## config.mk

```make
export PLATFORM = asap7
export DESIGN_NAME = ir_load_ctrl
export DESIGN_NICKNAME = d
export VERILOG_FILES = /design/src/rtl/ir_load_ctrl_pkg.sv /design/src/rtl/ir_load_ctrl.sv
export SDC_FILE = /design/constraint.sdc
export NUM_CORES = 1
export LEC_CHECK = 0
export ABC_AREA = 1
export BUFFER_PORTS_ARGS = -buffer_cell BUFx2_ASAP7_75t_R
export CAP_MARGIN = 10
export CORE_UTILIZATION = 45
export CORNER = BC
export DETAILED_ROUTE_END_ITERATION = 10
export PLACE_DENSITY = 0.67
export SETUP_SLACK_MARGIN = 20.0
export SLEW_MARGIN = 5
export SYNTH_ARGS = -nofsm -noshare
export SYNTH_HDL_FRONTEND = slang
export SYNTH_SLANG_ARGS = --single-unit
```

## constraint.sdc

```tcl
# times in ps, capacitances in fF
create_clock -name clk -period 220 [get_ports clk]
set_input_delay 11 -clock clk [delete_from_list [all_inputs] [get_ports clk]]
set_output_delay 11 -clock clk [all_outputs]
set_load 2 [all_outputs]
```

## src/rtl/ir_load_ctrl_pkg.sv

```systemverilog
// Shared encodings for the IR load controller: FSM state codes and regfile_ir commands.
package ir_load_ctrl_pkg;

  localparam int unsigned DATA_WIDTH_DEF = 8;

  localparam logic [2:0] S_IDLE      = 3'd0;
  localparam logic [2:0] S_READ_MEM  = 3'd1;
  localparam logic [2:0] S_WRITE_RF  = 3'd2;
  localparam logic [2:0] S_WORK      = 3'd3;
  localparam logic [2:0] S_FETCH_RD  = 3'd4;
  localparam logic [2:0] S_FETCH_RSP = 3'd5;

  localparam logic [1:0] RF_IDLE  = 2'd0;
  localparam logic [1:0] RF_WRITE = 2'd1;
  localparam logic [1:0] RF_READ  = 2'd2;

endpackage

```

## src/rtl/ir_load_ctrl.sv

```systemverilog
// Loads the IR regfile word-by-word from memory, then serves single-entry fetches from it.
module ir_load_ctrl
  import ir_load_ctrl_pkg::*;
#(
  parameter int unsigned DATA_WIDTH = DATA_WIDTH_DEF,
  parameter int unsigned ADDR_W     = 4
) (
  input  logic                  clk,
  input  logic                  rst_n,
  input  logic                  i_start,
  input  logic [DATA_WIDTH-1:0] i_base_addr,
  output logic                  o_mem_req,
  output logic [DATA_WIDTH-1:0] o_mem_addr,
  input  logic                  i_mem_ack,
  input  logic [DATA_WIDTH-1:0] i_mem_data,
  output logic [1:0]            o_rf_mode,
  output logic [ADDR_W-1:0]     o_rf_address,
  output logic [DATA_WIDTH-1:0] o_rf_data,
  input  logic [DATA_WIDTH-1:0] i_rf_data,
  input  logic                  i_fetch_req,
  input  logic [ADDR_W-1:0]     i_fetch_addr,
  output logic                  o_fetch_valid,
  output logic [DATA_WIDTH-1:0] o_fetch_data,
  output logic                  o_busy,
  output logic                  o_init_done
);

  logic [2:0]            r_state;
  logic [2:0]            w_state_nxt;
  logic [DATA_WIDTH-1:0] r_base;
  logic [ADDR_W-1:0]     r_cnt;
  logic [DATA_WIDTH-1:0] r_word;
  logic [ADDR_W-1:0]     r_fetch_idx;
  logic [DATA_WIDTH-1:0] r_fetch_data;
  logic                  r_init_done;
  logic                  w_start_acc;
  logic                  w_fetch_acc;
  logic                  w_last;

  assign w_start_acc = i_start && (r_state == S_IDLE || r_state == S_WORK);
  assign w_fetch_acc = (r_state == S_WORK) && i_fetch_req && !i_start;
  assign w_last      = (r_cnt == '1);

  always_comb begin
    w_state_nxt = r_state;
    case (r_state)
      S_IDLE:      if (i_start) w_state_nxt = S_READ_MEM;
      S_READ_MEM:  if (i_mem_ack) w_state_nxt = S_WRITE_RF;
      S_WRITE_RF:  w_state_nxt = w_last ? S_WORK : S_READ_MEM;
      S_WORK: begin
        if (i_start)          w_state_nxt = S_READ_MEM;
        else if (i_fetch_req) w_state_nxt = S_FETCH_RD;
      end
      S_FETCH_RD:  w_state_nxt = S_FETCH_RSP;
      S_FETCH_RSP: w_state_nxt = S_WORK;
      default:     w_state_nxt = S_IDLE;
    endcase
  end

  always_ff @(posedge clk or negedge rst_n) begin
    if (!rst_n) begin
      r_state      <= S_IDLE;
      r_base       <= '0;
      r_cnt        <= '0;
      r_word       <= '0;
      r_fetch_idx  <= '0;
      r_fetch_data <= '0;
      r_init_done  <= 1'b0;
    end else begin
      r_state <= w_state_nxt;
      if (w_start_acc) begin
        r_base      <= i_base_addr;
        r_cnt       <= '0;
        r_init_done <= 1'b0;
      end
      if (r_state == S_READ_MEM && i_mem_ack) r_word <= i_mem_data;
      if (r_state == S_WRITE_RF) begin
        if (w_last) r_init_done <= 1'b1;
        else        r_cnt       <= r_cnt + 1'b1;
      end
      if (w_fetch_acc) r_fetch_idx <= i_fetch_addr;
      if (r_state == S_FETCH_RSP) r_fetch_data <= i_rf_data;
    end
  end

  // Outputs decode from registered state so an async reset forces them all low at once.
  always_comb begin
    o_mem_req    = 1'b0;
    o_mem_addr   = '0;
    o_rf_mode    = RF_IDLE;
    o_rf_address = '0;
    o_rf_data    = '0;
    case (r_state)
      S_READ_MEM: begin
        o_mem_req  = 1'b1;
        o_mem_addr = r_base + DATA_WIDTH'(r_cnt);
      end
      S_WRITE_RF: begin
        o_rf_mode    = RF_WRITE;
        o_rf_address = r_cnt;
        o_rf_data    = r_word;
      end
      S_FETCH_RD: begin
        o_rf_mode    = RF_READ;
        o_rf_address = r_fetch_idx;
      end
      default: ;
    endcase
  end

  assign o_fetch_valid = (r_state == S_FETCH_RSP);
  assign o_fetch_data  = o_fetch_valid ? i_rf_data : r_fetch_data;
  assign o_busy        = !(r_state == S_IDLE || r_state == S_WORK);
  assign o_init_done   = r_init_done;

endmodule

```

## asap7_excerpts/config.mk

```make
# From asap7/config.mk (excerpt)
# A value set with ?= is a default, which the design's own settings replace.
export DONT_USE_CELLS          = *x1p*_ASAP7* *xp*_ASAP7*
export DONT_USE_CELLS          += SDF* ICG*
export IO_PLACER_H             ?= M4
export IO_PLACER_V             ?= M5
export MIN_ROUTING_LAYER       ?= M2
export MIN_CLK_ROUTING_LAYER   ?= M4
export MAX_ROUTING_LAYER       ?= M7
```

## asap7_excerpts/tech.lef

```lef
# From asap7/lef/asap7_tech_1x_201209.lef (excerpt)
LAYER M1
  TYPE ROUTING ;
  DIRECTION VERTICAL ;
  PITCH 0.036 ;
  WIDTH 0.018 ;
END M1
LAYER M2
  TYPE ROUTING ;
  DIRECTION HORIZONTAL ;
  WIDTH 0.018 ;
  PITCH 0.045 0.036 ;
END M2
LAYER M3
  TYPE ROUTING ;
  DIRECTION VERTICAL ;
  PITCH 0.036 ;
  WIDTH 0.018 ;
END M3
LAYER M4
  TYPE ROUTING ;
  DIRECTION HORIZONTAL ;
  PITCH 0.048 ;
  WIDTH 0.024 ;
END M4
LAYER M5
  TYPE ROUTING ;
  DIRECTION VERTICAL ;
  PITCH 0.048 ;
  WIDTH 0.024 ;
END M5
LAYER M6
  TYPE ROUTING ;
  DIRECTION HORIZONTAL ;
  PITCH 0.064 ;
  WIDTH 0.032 ;
END M6
LAYER M7
  TYPE ROUTING ;
  DIRECTION VERTICAL ;
  PITCH 0.064 ;
  WIDTH 0.032 ;
  TYPE ROUTING ;
  DIRECTION VERTICAL ;
END M7
# From asap7/lef/asap7sc7p5t_28_R_1x_220121a.lef (excerpt)
SITE asap7sc7p5t
  CLASS CORE ;
  SIZE 0.054 BY 0.270 ;
END asap7sc7p5t
```

## asap7_excerpts/setRC.tcl

```tcl
# From asap7/setRC.tcl (excerpt)
# kohm/um and fF/um, for estimates until the routed wires are extracted.
set_layer_rc -layer M2 -resistance 4.62311E-02 -capacitance 1.84542E-01
set_layer_rc -layer M3 -resistance 3.63251E-02 -capacitance 1.53955E-01
set_layer_rc -layer M4 -resistance 2.03083E-02 -capacitance 1.89434E-01
set_layer_rc -layer M5 -resistance 1.93005E-02 -capacitance 1.71593E-01
set_layer_rc -layer M6 -resistance 1.18619E-02 -capacitance 1.76146E-01
set_layer_rc -layer M7 -resistance 1.25311E-02 -capacitance 1.47030E-01
set_wire_rc -signal -resistance 3.23151E-02 -capacitance 1.73323E-01
set_wire_rc -clock -resistance 5.13971E-02 -capacitance 1.44549E-01
```

## asap7_excerpts/cells.lib

```liberty
/* An excerpt, not the whole library; the values are those that the flow read. It holds, for a
   selection of cell families, the type with the most total area after synthesis of the first run.
   It also covers part of the worst setup path after synthesis of the first run. Delay tables are
   given for some arcs of that path. Where several tables fit an arc's edges, the slowest sets its
   delay; tables that set no delay on this path are left out. Units and nominal conditions, the same
   in each file, are given once. Everything else is left out. */
/* asap7/lib/NLDM/asap7sc7p5t_AO_RVT_FF_nldm_211120.lib.gz */
library (asap7sc7p5t_AO_RVT_FF_nldm_211120) {
  delay_model : table_lookup;
  capacitive_load_unit (1,ff);
  leakage_power_unit : "1pW";
  time_unit : "1ps";
  voltage_unit : "1V";
  nom_temperature : 0;
  nom_voltage : 0.77;
  operating_conditions (PVT_0P77V_0C) {
    process : 1;
    temperature : 0;
    voltage : 0.77;
  }
  cell (AO21x1_ASAP7_75t_R) {
    area : 0.08748;
    leakage_power () {
      value : 82.0151;
    }
    pin (Y) {
      direction : output;
      function : "(A1 * A2) + (B)";
      max_capacitance : 46.08;
    }
    pin (A1) {
      direction : input;
      capacitance : 0.620008;
    }
    pin (A2) {
      direction : input;
      capacitance : 0.634173;
    }
    pin (B) {
      direction : input;
      capacitance : 0.634463;
    }
  }
}
/* asap7/lib/NLDM/asap7sc7p5t_INVBUF_RVT_FF_nldm_220122.lib.gz */
library (asap7sc7p5t_INVBUF_RVT_FF_nldm_211120) {
  lu_table_template (delay_template_7x7_x1) {
    variable_1 : input_net_transition;
    variable_2 : total_output_net_capacitance;
  }
  cell (INVx1_ASAP7_75t_R) {
    area : 0.04374;
    leakage_power () {
      value : 32.6162;
    }
    pin (Y) {
      direction : output;
      function : "!A";
      max_capacitance : 46.08;
      timing () {
        related_pin : "A";
        timing_sense : negative_unate;
        timing_type : combinational;
        cell_fall (delay_template_7x7_x1) {
          index_1 ("5, 10, 20, 40, 80, 160, 320");
          index_2 ("0.72, 1.44, 2.88, 5.76, 11.52, 23.04, 46.08");
          values ( \
            "4.69356, 6.37879, 9.72935, 16.3992, 29.7051, 56.2699, 109.458", \
            "5.91043, 7.93671, 11.3697, 17.9746, 31.2557, 57.8164, 110.967", \
            "7.4414, 10.1602, 14.3589, 21.2492, 34.4354, 61.0358, 114.182", \
            "9.35102, 13.0167, 18.6943, 27.2499, 40.9069, 67.4718, 120.526", \
            "11.6061, 16.525, 24.021, 35.6269, 53.035, 80.1167, 133.667", \
            "14.0438, 20.6049, 30.6629, 45.8437, 69.4384, 104.651, 159.314", \
            "15.9662, 24.7547, 38.2493, 58.9832, 90.5531, 137.12, 207.424" \
          );
        }
      }
    }
    pin (A) {
      direction : input;
      capacitance : 0.683716;
    }
  }
}
/* asap7/lib/NLDM/asap7sc7p5t_SIMPLE_RVT_FF_nldm_211120.lib.gz */
library (asap7sc7p5t_SIMPLE_RVT_FF_nldm_250407) {
  lu_table_template (delay_template_7x7) {
    variable_1 : input_net_transition;
    variable_2 : total_output_net_capacitance;
  }
  cell (AND3x1_ASAP7_75t_R) {
    area : 0.08748;
    cell_leakage_power : 64.4823;
    leakage_power () {
      value : 64.4823;
    }
    pin (Y) {
      direction : output;
      function : "(A * B * C)";
      max_capacitance : 46.08;
      timing () {
        related_pin : "A";
        timing_sense : positive_unate;
        timing_type : combinational;
        cell_rise (delay_template_7x7) {
          index_1 ("5, 10, 20, 40, 80, 160, 320");
          index_2 ("0.72, 1.44, 2.88, 5.76, 11.52, 23.04, 46.08");
          values ( \
            "16.0344, 18.6404, 23.0903, 31.0843, 46.3355, 76.5464, 136.823", \
            "17.3127, 19.9042, 24.3472, 32.3537, 47.6155, 77.8285, 138.107", \
            "19.8466, 22.4517, 26.9087, 34.9106, 50.1874, 80.3965, 140.697", \
            "23.2598, 25.891, 30.4629, 38.6268, 53.9673, 84.1819, 144.492", \
            "28.0943, 30.7526, 35.2763, 43.4149, 58.9087, 89.3045, 149.595", \
            "34.8629, 37.6854, 42.2992, 50.426, 65.7889, 96.2693, 156.899", \
            "44.3464, 47.5245, 52.4611, 60.7998, 76.2058, 106.644, 167.15" \
          );
        }
      }
    }
    pin (A) {
      direction : input;
      capacitance : 0.653322;
    }
    pin (B) {
      direction : input;
      capacitance : 0.612447;
    }
    pin (C) {
      direction : input;
      capacitance : 0.645417;
    }
  }
  cell (FAx1_ASAP7_75t_R) {
    area : 0.20412;
    pin (CON) {
      direction : output;
      function : "(!A * !B) + (!A * !CI) + (!B * !CI)";
      max_capacitance : 46.08;
      timing () {
        related_pin : "CI";
        timing_sense : negative_unate;
        timing_type : combinational;
        when : "(!A * B)";
        cell_rise (delay_template_7x7) {
          index_1 ("5, 10, 20, 40, 80, 160, 320");
          index_2 ("0.72, 1.44, 2.88, 5.76, 11.52, 23.04, 46.08");
          values ( \
            "13.4748, 17.357, 24.9282, 39.8634, 69.5852, 128.93, 247.564", \
            "14.9002, 18.8075, 26.4331, 41.4159, 71.1427, 130.533, 249.192", \
            "17.9819, 21.8717, 29.5052, 44.5427, 74.3594, 133.754, 252.422", \
            "23.0376, 27.7676, 35.8551, 50.8996, 80.7694, 140.195, 258.893", \
            "29.8491, 36.0523, 46.5197, 63.7903, 93.7402, 153.196, 271.911", \
            "39.5308, 47.439, 60.9668, 83.2717, 119.301, 179.353, 298.026", \
            "53.6574, 63.7387, 81.1901, 110.409, 157.159, 230.078, 350.627" \
          );
        }
      }
    }
    pin (SN) {
      direction : output;
      function : "(A * B * !CI) + (A * !B * CI) + (!A * B * CI) + (!A * !B * !CI)";
      max_capacitance : 46.08;
    }
    pin (A) {
      direction : input;
      capacitance : 2.04328;
    }
    pin (B) {
      direction : input;
      capacitance : 2.24198;
    }
    pin (CI) {
      direction : input;
      capacitance : 1.65129;
    }
  }
  cell (NOR2x1_ASAP7_75t_R) {
    area : 0.08748;
    cell_leakage_power : 45.8729;
    leakage_power () {
      value : 45.8729;
    }
    pin (Y) {
      direction : output;
      function : "(!A * !B)";
      max_capacitance : 46.08;
    }
    pin (A) {
      direction : input;
      capacitance : 1.08944;
    }
    pin (B) {
      direction : input;
      capacitance : 1.10419;
    }
  }
}
/* asap7/lib/NLDM/asap7sc7p5t_SEQ_RVT_FF_nldm_220123.lib */
library (asap7sc7p5t_SEQ_RVT_FF_nldm_220123) {
  cell (DFFASRHQNx1_ASAP7_75t_R) {
    area : 0.37908;
    leakage_power () {
      value : 190.671;
    }
    pin (QN) {
      direction : output;
      function : "IQN";
      max_capacitance : 46.08;
    }
    pin (CLK) {
      direction : input;
      capacitance : 0.503152;
    }
    pin (D) {
      direction : input;
      capacitance : 0.623429;
    }
    pin (RESETN) {
      direction : input;
      capacitance : 0.802909;
    }
    pin (SETN) {
      direction : input;
      capacitance : 1.16446;
    }
    ff (IQN,IQNN) {
      clear : "!SETN";
      clocked_on : "CLK";
      next_state : "!D";
      preset : "!RESETN";
    }
  }
}
```

## Word level (Yosys, flattened, before mapping)

Index checks and enable logic that the tools add are counted.

- Add/subtract/negate cells: 2
- Equal/unequal tests: 9
- Mux-type cells: 18
- Reduce and logical (&&, ||, !) cells: 9

Operators by type and width:

| kind | count |
|---|---|
| 8-bit 2-to-1 mux | 3 |
| 3-bit one-hot mux with 6 select lines | 1 |
| 3-bit 2-to-1 mux | 4 |
| 4-bit 2-to-1 mux | 3 |
| 8-bit by 4-bit adder with 8-bit output | 1 |
| 4-bit one-hot mux with 2 select lines | 1 |
| 3-bit by 2-bit equality test with 1-bit output, second input constant | 2 |
| 3-bit equality test, second input constant | 2 |
| 4-bit by 1-bit adder with 4-bit output, second input constant | 1 |
| 4-bit equality test, second input constant | 1 |
| 1-bit logical AND | 4 |
| 1-bit 2-to-1 mux | 4 |
| 2-bit inequality test, second input constant | 2 |
| 2-bit one-hot mux with 2 select lines | 1 |
| 3-bit by 1-bit equality test with 1-bit output, second input constant | 1 |
| 3-bit logical NOT | 1 |
| 3-bit inequality test, second input constant | 1 |
| 3-bit AND reduction | 1 |
| 1-bit logical NOT | 2 |
| 2-bit 2-to-1 mux | 1 |
| 1-bit logical OR | 1 |

- Register bits after elaboration: 36
- Input bits: 33
- Output and inout bits: 34
- Logic and storage cells: 45

## Depth between registers and ports, before layout

Gate-level depths: netlist of the first run.

- Word-level depth: 6
- Mapped depth: 8
- Mapped depth without buffers: 8

## Least setup slack after synthesis of the first run

No wires, ideal clock.

- Path kind: reg-to-output
- From: register r_cnt[0]
- To: output o_mem_addr[4]
- Arrival: 187.4 ps
- Required time: 209.0 ps
- Slack: 21.6 ps
- Cell stages (with the launch flop): 8
- Path buffers: 0
- Path through: DFFASRHQNx1 -> OR2x2 -> INVx1 -> FAx1 -> INVx1 -> NAND3x1 -> AO21x1 -> AND3x1

- Cells in the longest elaborated chain, start to end: 2

RTL lines:

| what | line | RTL |
|---|---|---|
| start, declared | ir_load_ctrl.sv:31 | `logic [ADDR_W-1:0] r_cnt;` |
| start signal, assigned | ir_load_ctrl.sv:79 | `else r_cnt <= r_cnt + 1'b1;` |
| 8-bit by 4-bit adder with 8-bit output | ir_load_ctrl.sv:96 | `o_mem_addr = r_base + DATA_WIDTH'(r_cnt);` |
| 8-bit 2-to-1 mux | ir_load_ctrl.sv:93 | `case (r_state)` |
| end, declared | ir_load_ctrl.sv:13 | `output logic [DATA_WIDTH-1:0] o_mem_addr,` |

Every way passes these cells.

## Final worst setup path of the first run

Ends and elaborated chain as after synthesis.

## The excerpt's cells in the synthesized netlist of the first run

Cells by type:

| library cell | count | area of all instances (µm²) |
|---|---|---|
| DFFASRHQNx1 | 36 | 13.647 |
| NOR2x1 | 40 | 3.499 |
| AO21x1 | 34 | 2.974 |
| AND3x1 | 15 | 1.312 |
| INVx1 | 22 | 0.962 |
| FAx1 | 1 | 0.204 |
| types not in the excerpt (24) | 67 | 7.611 |
| total | 215 | 30.210 |

## Slew, load and delay along the worst setup path after synthesis of the first run

No wires, ideal clock.

- Path kind: reg-to-output
- Clock arrival at the launching flip-flop: 0.0 ps

Arcs:

| library cell | arc | edge in and out | slew at the input (ps) | load capacitance (fF) | cell delay (ps) |
|---|---|---|---|---|---|
| DFFASRHQNx1 | CLK->QN | rise->rise | 0.0 | 4.88 | 51.5 |
| OR2x2 | B->Y | rise->rise | 38.8 | 1.92 | 22.3 |
| INVx1 | A->Y | rise->fall | 10.1 | 1.65 | 8.5 |
| FAx1 | CI->CON | fall->rise | 10.6 | 3.00 | 27.2 |
| INVx1 | A->Y | rise->fall | 50.7 | 2.33 | 17.8 |
| NAND3x1 | C->Y | fall->rise | 22.3 | 1.71 | 19.4 |
| AO21x1 | A1->Y | rise->rise | 22.6 | 1.74 | 18.1 |
| AND3x1 | A->Y | rise->rise | 13.8 | 2.00 | 22.6 |

- Arrival: 187.4 ps
- Required time: 209.0 ps
- Slack: 21.6 ps

==> flow_summary.yaml, run 1 <==
run_status:
  outcome: "finished with violations"
  violations: "setup timing"
sta:
  hold_violations: 0
  setup_ws_ps: -9.970
  fin_setup_tns_ps: -24.23
  rsz0062_at_grt: "yes"
  slew_viol_final: 0
  skew_ps: 3.763
  setup_violations: 4
  worst_pin_slew_ps: 117.7
  finalCriticalPeriod_ps: 230.0
  period_share_pct: 104.5
  slew-limit-headroom_pct: 63.22
  fmax_mhz: 4348
cts:
  cts.sinks: 36
  cts.clk_slew.worst_paths_ps: 23
  root_buffer: "BUFx2"
  cts_tree: "built"
  clockBufferDepth: 2
  cts_inserted_buffers: 5
  insertion_delay_ps: 38
  cts-htree-levels: 2
global_route:
  grt-ovfl-total: 0
  grtUsageTotal_pct: 7.904
  grt_pass1_wl_um: 1054
  grt_pass1_vias: 2519
  grt_max_degree: 37
drt:
  drcViolationCount: 0
  dr_wl_m4_um: 71
  via_per_inst: 5.495
  first_iter_violations: 35
  wl_per_cell_um: 1.368
  wl_m2_um: 222
  via_count: 2555
  wl_m3_um: 308
  wirelength_um: 636
  detail_route.first_pass.iterations: 2
  final_antenna_net_count: 0
place:
  dpl_cell_area_um2: 37.75
  globalplace.congestion: 0.5201
  dp.cells: 373
  place_hpwl_um: 435.6
  numPortBuffers: 66
finish:
  final_util_pct: 70.20
  drive_gt1_share_pct: 51.85
  area_delta_synth_final_pct: 53.47
  seqCellArea_um2: 13.65
  diodes: 0
  multiInputGateArea_um2: 15.05
  design_area_um2: 46.36
  fillers: 337
  nets: 438
  layout.cells.non_filler: 465
die:
  coreArea_um2: 66.05
  pin_count: 67
  rows: 30
  start_util_pct: 45.74
  die_h_um: 10.19
  die-area_um2: 103.9
  die_w_um: 10.19
pwr:
  max-vdd-ir-drop_mv: 7.624
  power.density_nw_per_um2: 34390
  combPwrFrac_pct: 60.8
  p_switching_mw: 0.6299
  intPower_mw: 0.9647
  p_leak_nw: 25.71
  sequentialPowerShare_pct: 29.7
  sw_frac_of_total_pct: 39.50
  clockPowerShare_pct: 9.5
hold_path:
  hp-class: "in2async"
yosys:
  syn_area_per_cell_um2: 0.1405
  synth-seq-cells: 36
  netlist_top_cells_area: "DFFASRHQNx1, NOR2x1, AO21x1"
  ys_seq_area_share_pct: 45.17
  syn-cell-area_um2: 30.21
  synth_area_leader_cell: "DFFASRHQNx1"
  synth_cells: 215
  yosysTopAreaCellShare_pct: 45.17
  ys_warn_count: 1
  netlist-cell-type-count: 30
worst_setup_path:
  timing.rr.end: "r_fetch_idx[2]"
  required_ps: 209
  end_kind: "output pin"
  crit_path_start: "r_cnt[0]"
  reg2reg_depth: 8
  critPathLaunchType: "flop"
  reg2reg_slack_ps: 26
  worstPathArrival_ps: 219
  reg2reg_from: "r_state[2]"
  critPathKind: "reg2out"
  path_max_fanout: 3
job:
  drv_cap: 0
-- worst max path at each step --
stage | endpoint | slack (ps) | depth (start not counted)
after CTS | o_mem_addr[4] | -11 | 8
after global routing | o_mem_addr[4] | -19 | 8
after floorplan | o_mem_addr[4] | 22 | 7
after detailed placement | o_mem_addr[4] | 22 | 8
final | o_mem_addr[4] | -10 | 8
after global placement | o_mem_addr[4] | 24 | 8
-- cells by family (layout without fill, tap and decap cells) --
group                    count (synthesis)  in the layout  share of synthesized area (%)
other                                    1             36                         0.1448
flip-flops                              36             36                          45.17
adder cells (fa/ha/maj)                  1              1                         0.6757
XOR/XNOR                                 5              5                          2.654
buffers and inverters                   35            189                          7.915
AO/OA/AOI/OAI                           59             59                          19.31
AND/OR/NAND/NOR                         78             79                          24.13
-- timing repair --
| action | 4_1_cts | 5_1_grt |
|---|---|---|
| pin swaps | 10 | 2 |
| resized for setup | 32 | 14 |
| hold buffers | 62 | 0 |
| hold endpoints to repair | 65 | 0 |
| setup buffers | 14 | 5 |
| cloned | 2 | 1 |
| setup endpoints to repair | 17 | 30 |
-- metal layers --
layer | GRT usage [%] | vias to the layer above | share of wire, %
M2 | 15.66 | 1336 | 35
M7 | 0 | - | 0
M3 | 16.38 | 146 | 48
M4 | 3.871 | 37 | 11
M6 | 0 | 0 | 0
M5 | 2.729 | 0 | 5.3
M1 | - | 1036 | -
-- synthesized netlist by cell type, drive strengths merged --
cell and count:
BUF 8, DFFASRHQN 36, AO22 4, INV 27, NAND2 5, AOI21 8, OR2 1, AO21 39
XOR2 4, NOR2 40, AND3 17, OA211 1, AND2 11, OA21 3, OAI21 4, AND4 1
XNOR2 1, FA 1, TIEHI 1, NAND3 3
-- flip-flops by register name, indices dropped and copies added (netlist names) --
register / count
o_init_done: 1
r_base: 8
r_cnt: 4
r_fetch_data: 8
r_fetch_idx: 4
r_state: 3
r_word: 8
-- final cells by class --
type                            count  share of cell area, %
Multi-Input combinational cell    144                  32.45
Sequential cell                    36                  29.43
Timing Repair Buffer              154                  26.19
Tap cell                           60                  3.774
Tie cell                           36                  3.396
Inverter                           27                  3.145
Clock buffer                        7                  1.447
Clock inverter                      1                 0.1572
-- worst max-delay path, cell delays in order, from the launching register on --
cell,delay [ps]
DFFASRHQNx1,45
OR2x2,20
INVx2,7
FAx1,25
INVx1,17
NAND3x1,16
AO21x1,20
AND3x1,19
BUFx3,14
-- metrics by stage --
step	hold slack, ps	total power, mW	worst slack (ps)
final	1.524	1.595	-9.970
after global routing	1.972	1.652	-19.38
after CTS	1.515	1.548	-11.11
after detailed placement	25.92	1.263	21.79
after global placement	25.67	1.259	24.46
after floorplan	-5.904	1.120	21.64
-- cells in the final DEF, fill, tap and decap left out, types with 11 or more instances in the layout --
master / instances
AND2x2: 11
AND3x1: 12
AO21x1: 34
BUFx2: 115
BUFx3: 42
DFFASRHQNx1: 36
INVx1: 19
NOR2x1: 32
TIEHIx1: 36
-- power by group through the flow --
stage                     logic [mW]  registers (mW)  clock network, mW
after floorplan                0.634           0.486                  0
after global placement         0.772           0.486                  0
after detailed placement       0.776           0.487                  0
after CTS                      0.925           0.468              0.155
after global routing            1.01           0.480              0.161
final                          0.970           0.473              0.152
Note: power is estimated with default switching activity, not from simulation.
==> run 2, diff against run 1 <==
--- a/config.mk
+++ b/config.mk
@@ -11,7 +11,7 @@
 export CORE_UTILIZATION = 45
 export CORNER = BC
 export DETAILED_ROUTE_END_ITERATION = 10
-export PLACE_DENSITY = 0.67
+export PLACE_DENSITY = 0.71
 export SETUP_SLACK_MARGIN = 20.0
 export SLEW_MARGIN = 5
 export SYNTH_ARGS = -nofsm -noshare
==> run 2 against run 1 <==
Compared with the run above: the flow still finishes with violations (setup timing); clock-buffer cell count is 1 higher; critical path depth is 1 lower; die area stayed put; largest cell class unchanged; clock power is 8% lower.
==> flow_summary.yaml, run 2 (synthesis results as in run 1) <==
run_status:
  outcome: "finished with violations"
  violations: "setup timing"
finish:
  drive_gt1_share_pct: 50.75
  final_cell_mix: "BUFx2, DFFASRHQNx1, TIEHIx1, NOR2x1, AO21x1"
  fillers: 338
  multiInputGateArea_um2: 14.59
  nets: 435
  largest_registers: "r_base: 8 flops, r_fetch_data: 8 flops, r_word: 8 flops"
  seqCellArea_um2: 13.65
  final_common_cell: "BUFx2"
  diodes: 0
  area_delta_synth_final_pct: 50.34
  layout.cells.non_filler: 462
pwr:
  max-vdd-ir-drop_mv: 6.733
  power.density_nw_per_um2: 33880
  p_switching_mw: 0.6172
  total_power_mw: 1.539
  combPwrFrac_pct: 60.2
  sequentialPowerShare_pct: 30.7
  p_leak_nw: 24.73
  sw_frac_of_total_pct: 40.11
  intPower_mw: 0.9215
  clockPowerShare_pct: 9.1
cts:
  clockBufferDepth: 2
  cts_tree: "built"
  insertion_delay_ps: 37
  cts.clk_slew.worst_paths_ps: 23
  cts_inserted_buffers: 5
  cts-htree-levels: 2
  root_buffer: "BUFx2"
  cts.sinks: 36
drt:
  final_antenna_net_count: 0
  wirelength_um: 644
  detail_route.first_pass.iterations: 3
  drcViolationCount: 0
  first_iter_violations: 27
  via_count: 2580
  via_per_inst: 5.584
  wl_m3_um: 323
  wl_m2_um: 218
  dr_wl_m4_um: 66
  wl_per_cell_um: 1.394
place:
  place_hpwl_um: 430.7
  globalplace.congestion: 0.5257
  numPortBuffers: 66
  dp.cells: 373
worst_setup_path:
  end_kind: "output pin"
  worstPathArrival_ps: 220
  reg2reg_slack_ps: 24
  required_ps: 209
  timing.rr.end: "r_cnt[2]"
  reg2reg_depth: 9
  crit_path_end: "o_mem_addr[4]"
  critPathKind: "reg2out"
  critPathLaunchType: "flop"
  crit_path_start: "r_cnt[1]"
  reg2reg_from: "r_state[1]"
  path_max_fanout: 4
sta:
  fmax_mhz: 4330
  worst_pin_slew_ps: 118.1
  setup_violations: 4
  setup_ws_ps: -10.93
  finalCriticalPeriod_ps: 230.9
  period_share_pct: 105.0
  hold_violations: 0
  skew_ps: 2.976
  slew-limit-headroom_pct: 63.10
  slew_viol_final: 0
  rsz0062_at_grt: "yes"
global_route:
  grt_pass1_vias: 2528
  use_m4_pct: 3.468
  grt_max_degree: 37
  grt_pass1_wl_um: 1020
  use_m3_pct: 16.56
  grtUsagem2_pct: 14.73
  grt-ovfl-total: 0
  gr-max-usage-layer: "M3"
  grtUsageTotal_pct: 7.730
die:
  die_h_um: 10.19
  die_w_um: 10.19
  rows: 30
  die-area_um2: 103.9
  pin_count: 67
  coreArea_um2: 66.05
  start_util_pct: 45.74
hold_path:
  hp-class: "in2async"
job:
  drv_cap: 0
run 2: final cells by class:
class / instances / share of cell area [%]
tie cells: 36 / 3.467
repair inverters: 1 / 0.1926
inverters: 27 / 3.114
clock buffers: 8 / 1.509
multi-input cells: 143 / 32.13
well taps: 60 / 3.852
repair buffers: 151 / 25.68
flip-flops and latches: 36 / 30.05
run 2: per-layer routing:
| metal | up-vias | share of wire, % |
|---|---|---|
| M1 | 1028 | - |
| M2 | 1373 | 34 |
| M3 | 140 | 50 |
| M4 | 39 | 10 |
| M5 | 0 | 5.3 |
| M6 | 0 | 0 |
| M7 | - | 0 |
run 2: timing repair:
item,4_1_cts,5_1_grt
endpoints found under the setup margin,18,26
gates resized for setup,12,20
pin swaps,9,5
endpoints found under the hold margin,65,0
hold buffers,62,0
setup buffers,10,6
cloned,1,2
run 2: power by group through the flow:
stage	sequential (mW)	combinational [mW]	clock, mW
after floorplan	0.486	0.634	0
after global placement	0.486	0.771	0
after detailed placement	0.487	0.775	0
after CTS	0.465	0.881	0.143
after global routing	0.477	0.963	0.149
final	0.472	0.927	0.140
run 2: worst min path at each step:
stage,endpoint,slack (ps),cells after the start
2_1_floorplan,o_init_done,-6,0
3_3_place_gp,r_word[2],26,2
3_5_place_dp,r_word[3],26,2
4_1_cts,r_fetch_data[4],3,2
5_1_grt,r_fetch_data[7],3,2
6_report,r_fetch_data[4],0.07,2
run 2: stage by stage:
step / setup WS, ps / hold WS (ps) / utilization [%] / setup TNS [ps] / instance area, um^2
6_report: -10.93 / 0.06676 / 68.76 / -27.05 / 45.42
5_1_grt: -19.37 / 2.714 / 68.76 / -68.17 / 45.42
4_1_cts: -11.08 / 3.014 / 66.89 / -38.37 / 44.18
3_5_place_dp: 22.87 / 25.86 / 57.15 / 0 / 37.75
3_3_place_gp: 24.54 / 25.69 / 57.15 / 0 / 37.75
2_1_floorplan: 21.64 / -5.904 / - / 0 / 31.74
run 2: worst max-delay path, cell delays in order (launching register included):
cell and delay (ps):
DFFASRHQNx1 46, INVx1 19, FAx1 32, INVx1 17, NAND3x1 16, AO21x1 20
AND3x1 18, BUFx3 14
==> run 3, diff against run 2 <==
--- a/config.mk
+++ b/config.mk
@@ -6,12 +6,11 @@
 export NUM_CORES = 1
 export LEC_CHECK = 0
 export ABC_AREA = 1
-export BUFFER_PORTS_ARGS = -buffer_cell BUFx2_ASAP7_75t_R
 export CAP_MARGIN = 10
 export CORE_UTILIZATION = 45
 export CORNER = BC
 export DETAILED_ROUTE_END_ITERATION = 10
-export PLACE_DENSITY = 0.71
+export DONT_BUFFER_PORTS = 1
 export SETUP_SLACK_MARGIN = 20.0
 export SLEW_MARGIN = 5
 export SYNTH_ARGS = -nofsm -noshare
==> constraint.sdc (replaced) <==
# times in ps, capacitances in fF
create_clock -name clk -period 220 [get_ports clk]
set_input_delay 22 -clock clk [delete_from_list [all_inputs] [get_ports clk]]
set_output_delay 22 -clock clk [all_outputs]
set_load 2 [all_outputs]
==> run 3 against run 2 <==
Compared with the run above: design area is 9.6% lower; global-route usage is 0.36 points lower; sequential share of layout area is 3.2 points higher; clock skew is 0.13 ps higher; hold slack worse by 2.1 ps; sequential power is 2% higher; utilization is 6.6 points lower; critical endpoint unchanged; first-iteration DRC count is 48% lower; highest routed layer unchanged; the flow finishes with violations (hold timing, setup timing); via count is 13% lower.
==> flow_summary.yaml, run 3 (synthesis results as in run 1) <==
pwr:
  p_leak_nw: 21.68
  sw_frac_of_total_pct: 40.94
  clockPowerShare_pct: 9.4
  p_switching_mw: 0.6254
  max-vdd-ir-drop_mv: 6.291
  intPower_mw: 0.9022
  combPwrFrac_pct: 59.2
  sequentialPowerShare_pct: 31.4
  power.density_nw_per_um2: 37190
global_route:
  grt_max_degree: 37
  use_m3_pct: 14.37
  grt_pass1_vias: 2117
  grt-ovfl-total: 0
  grt_pass1_wl_um: 945
  grtUsagem2_pct: 15.18
  use_m4_pct: 3.871
  grtUsageTotal_pct: 7.374
  gr-max-usage-layer: "M2"
sta:
  slew_viol_final: 0
  fmax_mhz: 4335
  setup_violations: 4
  slew-limit-headroom_pct: 61.16
  holdWs_ps: -2.029
  rsz0062_at_grt: "yes"
  finalCriticalPeriod_ps: 230.7
  setup_ws_ps: -10.67
  period_share_pct: 104.9
  worst_pin_slew_ps: 124.3
  skew_ps: 3.109
  hold_violations: 3
finish:
  final_common_cell: "BUFx2"
  final_util_pct: 62.19
  diodes: 0
  multiInputGateArea_um2: 15.34
  drive_gt1_share_pct: 44.28
  final_cell_mix: "BUFx2, DFFASRHQNx1, TIEHIx1, NOR2x1, AO21x1"
  nets: 366
  largest_registers: "r_base: 8 flops, r_fetch_data: 8 flops, r_word: 8 flops"
  fillers: 358
  area_delta_synth_final_pct: 35.95
  seqCellArea_um2: 13.65
cts:
  cts.sinks: 36
  cts_tree: "built"
  cts.clk_slew.worst_paths_ps: 23
  cts_inserted_buffers: 5
  root_buffer: "BUFx2"
  insertion_delay_ps: 37
  cts-htree-levels: 2
  clockBufferDepth: 2
drt:
  final_antenna_net_count: 0
  via_count: 2255
  drcViolationCount: 0
  via_per_inst: 5.753
  wl_per_cell_um: 1.584
  detail_route.first_pass.iterations: 4
  wirelength_um: 621
  first_iter_violations: 14
die:
  die-area_um2: 103.9
  die_w_um: 10.19
  start_util_pct: 45.74
  die_h_um: 10.19
  rows: 30
  pin_count: 67
  coreArea_um2: 66.05
worst_setup_path:
  path_max_fanout: 3
  critPathLaunchType: "flop"
  crit_path_start: "r_base[0]"
  reg2reg_from: "r_state[2]"
  required_ps: 198
  end_kind: "output pin"
  worstPathArrival_ps: 209
  critPathKind: "reg2out"
place:
  globalplace.congestion: 0.5347
  place_hpwl_um: 413.7
  dpl_worst_slack_ps: 26.54
  numPortBuffers: 0
run_status:
  violations: "hold timing, setup timing"
  outcome: "finished with violations"
hold_path:
  hp-class: "in2async"
job:
  drv_cap: 0
## run 3: changes by cell type in the layout (fill, tap and decap cells not counted), moves of 2 or more
cell,before,now
NOR2x1,35,30
INVx2,2,4
AND3x4,3,5
AO21x2,5,9
AO21x1,34,30
NOR2x2,5,10
BUFx3,32,20
BUFx2,123,62
AND3x1,13,11
## run 3: final timing paths
check / endpoint / slack [ps] / cells after the start
min reg2reg: r_fetch_idx[0] / 48 / 2
min in group clk: r_fetch_data[3] / 3 / 2
max reg2reg: r_base[3] / 21 / 7
min: r_fetch_idx[0] / -2 / 1
max in group asynchronous: r_fetch_data[7] / 192 / 1
max: o_mem_addr[4] / -11 / 7
## run 3: per-layer routing
layer / wire length [um] / share of wire [%]
M7: 0 / 0
M6: 0 / 0
M5: 35 / 5.6
M4: 68 / 11
M3: 288 / 46
M2: 228 / 37
## run 3: final cells by class
type,instances,share of cell area [%]
Multi-Input combinational cell,144,37.34
Sequential cell,36,33.23
Clock buffer,7,1.633
Timing Repair Buffer,80,15.83
Tie cell,36,3.834
Inverter,27,3.479
Tap cell,60,4.260
Timing Repair inverter,2,0.3905
## run 3: stage by stage
step                TNS, ps  hold slack (ps)  total power, mW  std cells  cell area, um^2
detailed placement        0            5.946            1.162        308            33.04
finish               -25.74           -2.029            1.528        392            41.07
floorplan                 0            5.097            1.120        250            31.76
CTS                  -45.26           0.1376            1.419        374            38.24
global placement          0            5.965            1.162        308            33.04
global route         -73.81           -1.955            1.586        392            41.07
## run 3: worst max-delay path, cell delays in order (launching register included)
cell and delay [ps]:
DFFASRHQNx1 45, OR2x2 18, INVx2 7, FAx1 25
INVx1 17, NAND3x1 15, AO21x1 20, AND3x1 23
## run 3: timing repair
action	4_1_cts	5_1_grt
setup buffers	9	8
endpoints found under the setup margin	19	30
pin swaps	2	5
endpoints found under the hold margin	66	7
gates resized for setup	6	30
cloned	2	3
hold buffers	48	7
## run 3: power groups by stage
stage	combinational (mW)	sequential (mW)	clock (mW)
CTS	0.806	0.465	0.147
global placement	0.676	0.486	0
global route	0.946	0.486	0.154
detailed placement	0.675	0.487	0
finish	0.904	0.480	0.144
floorplan	0.634	0.486	0
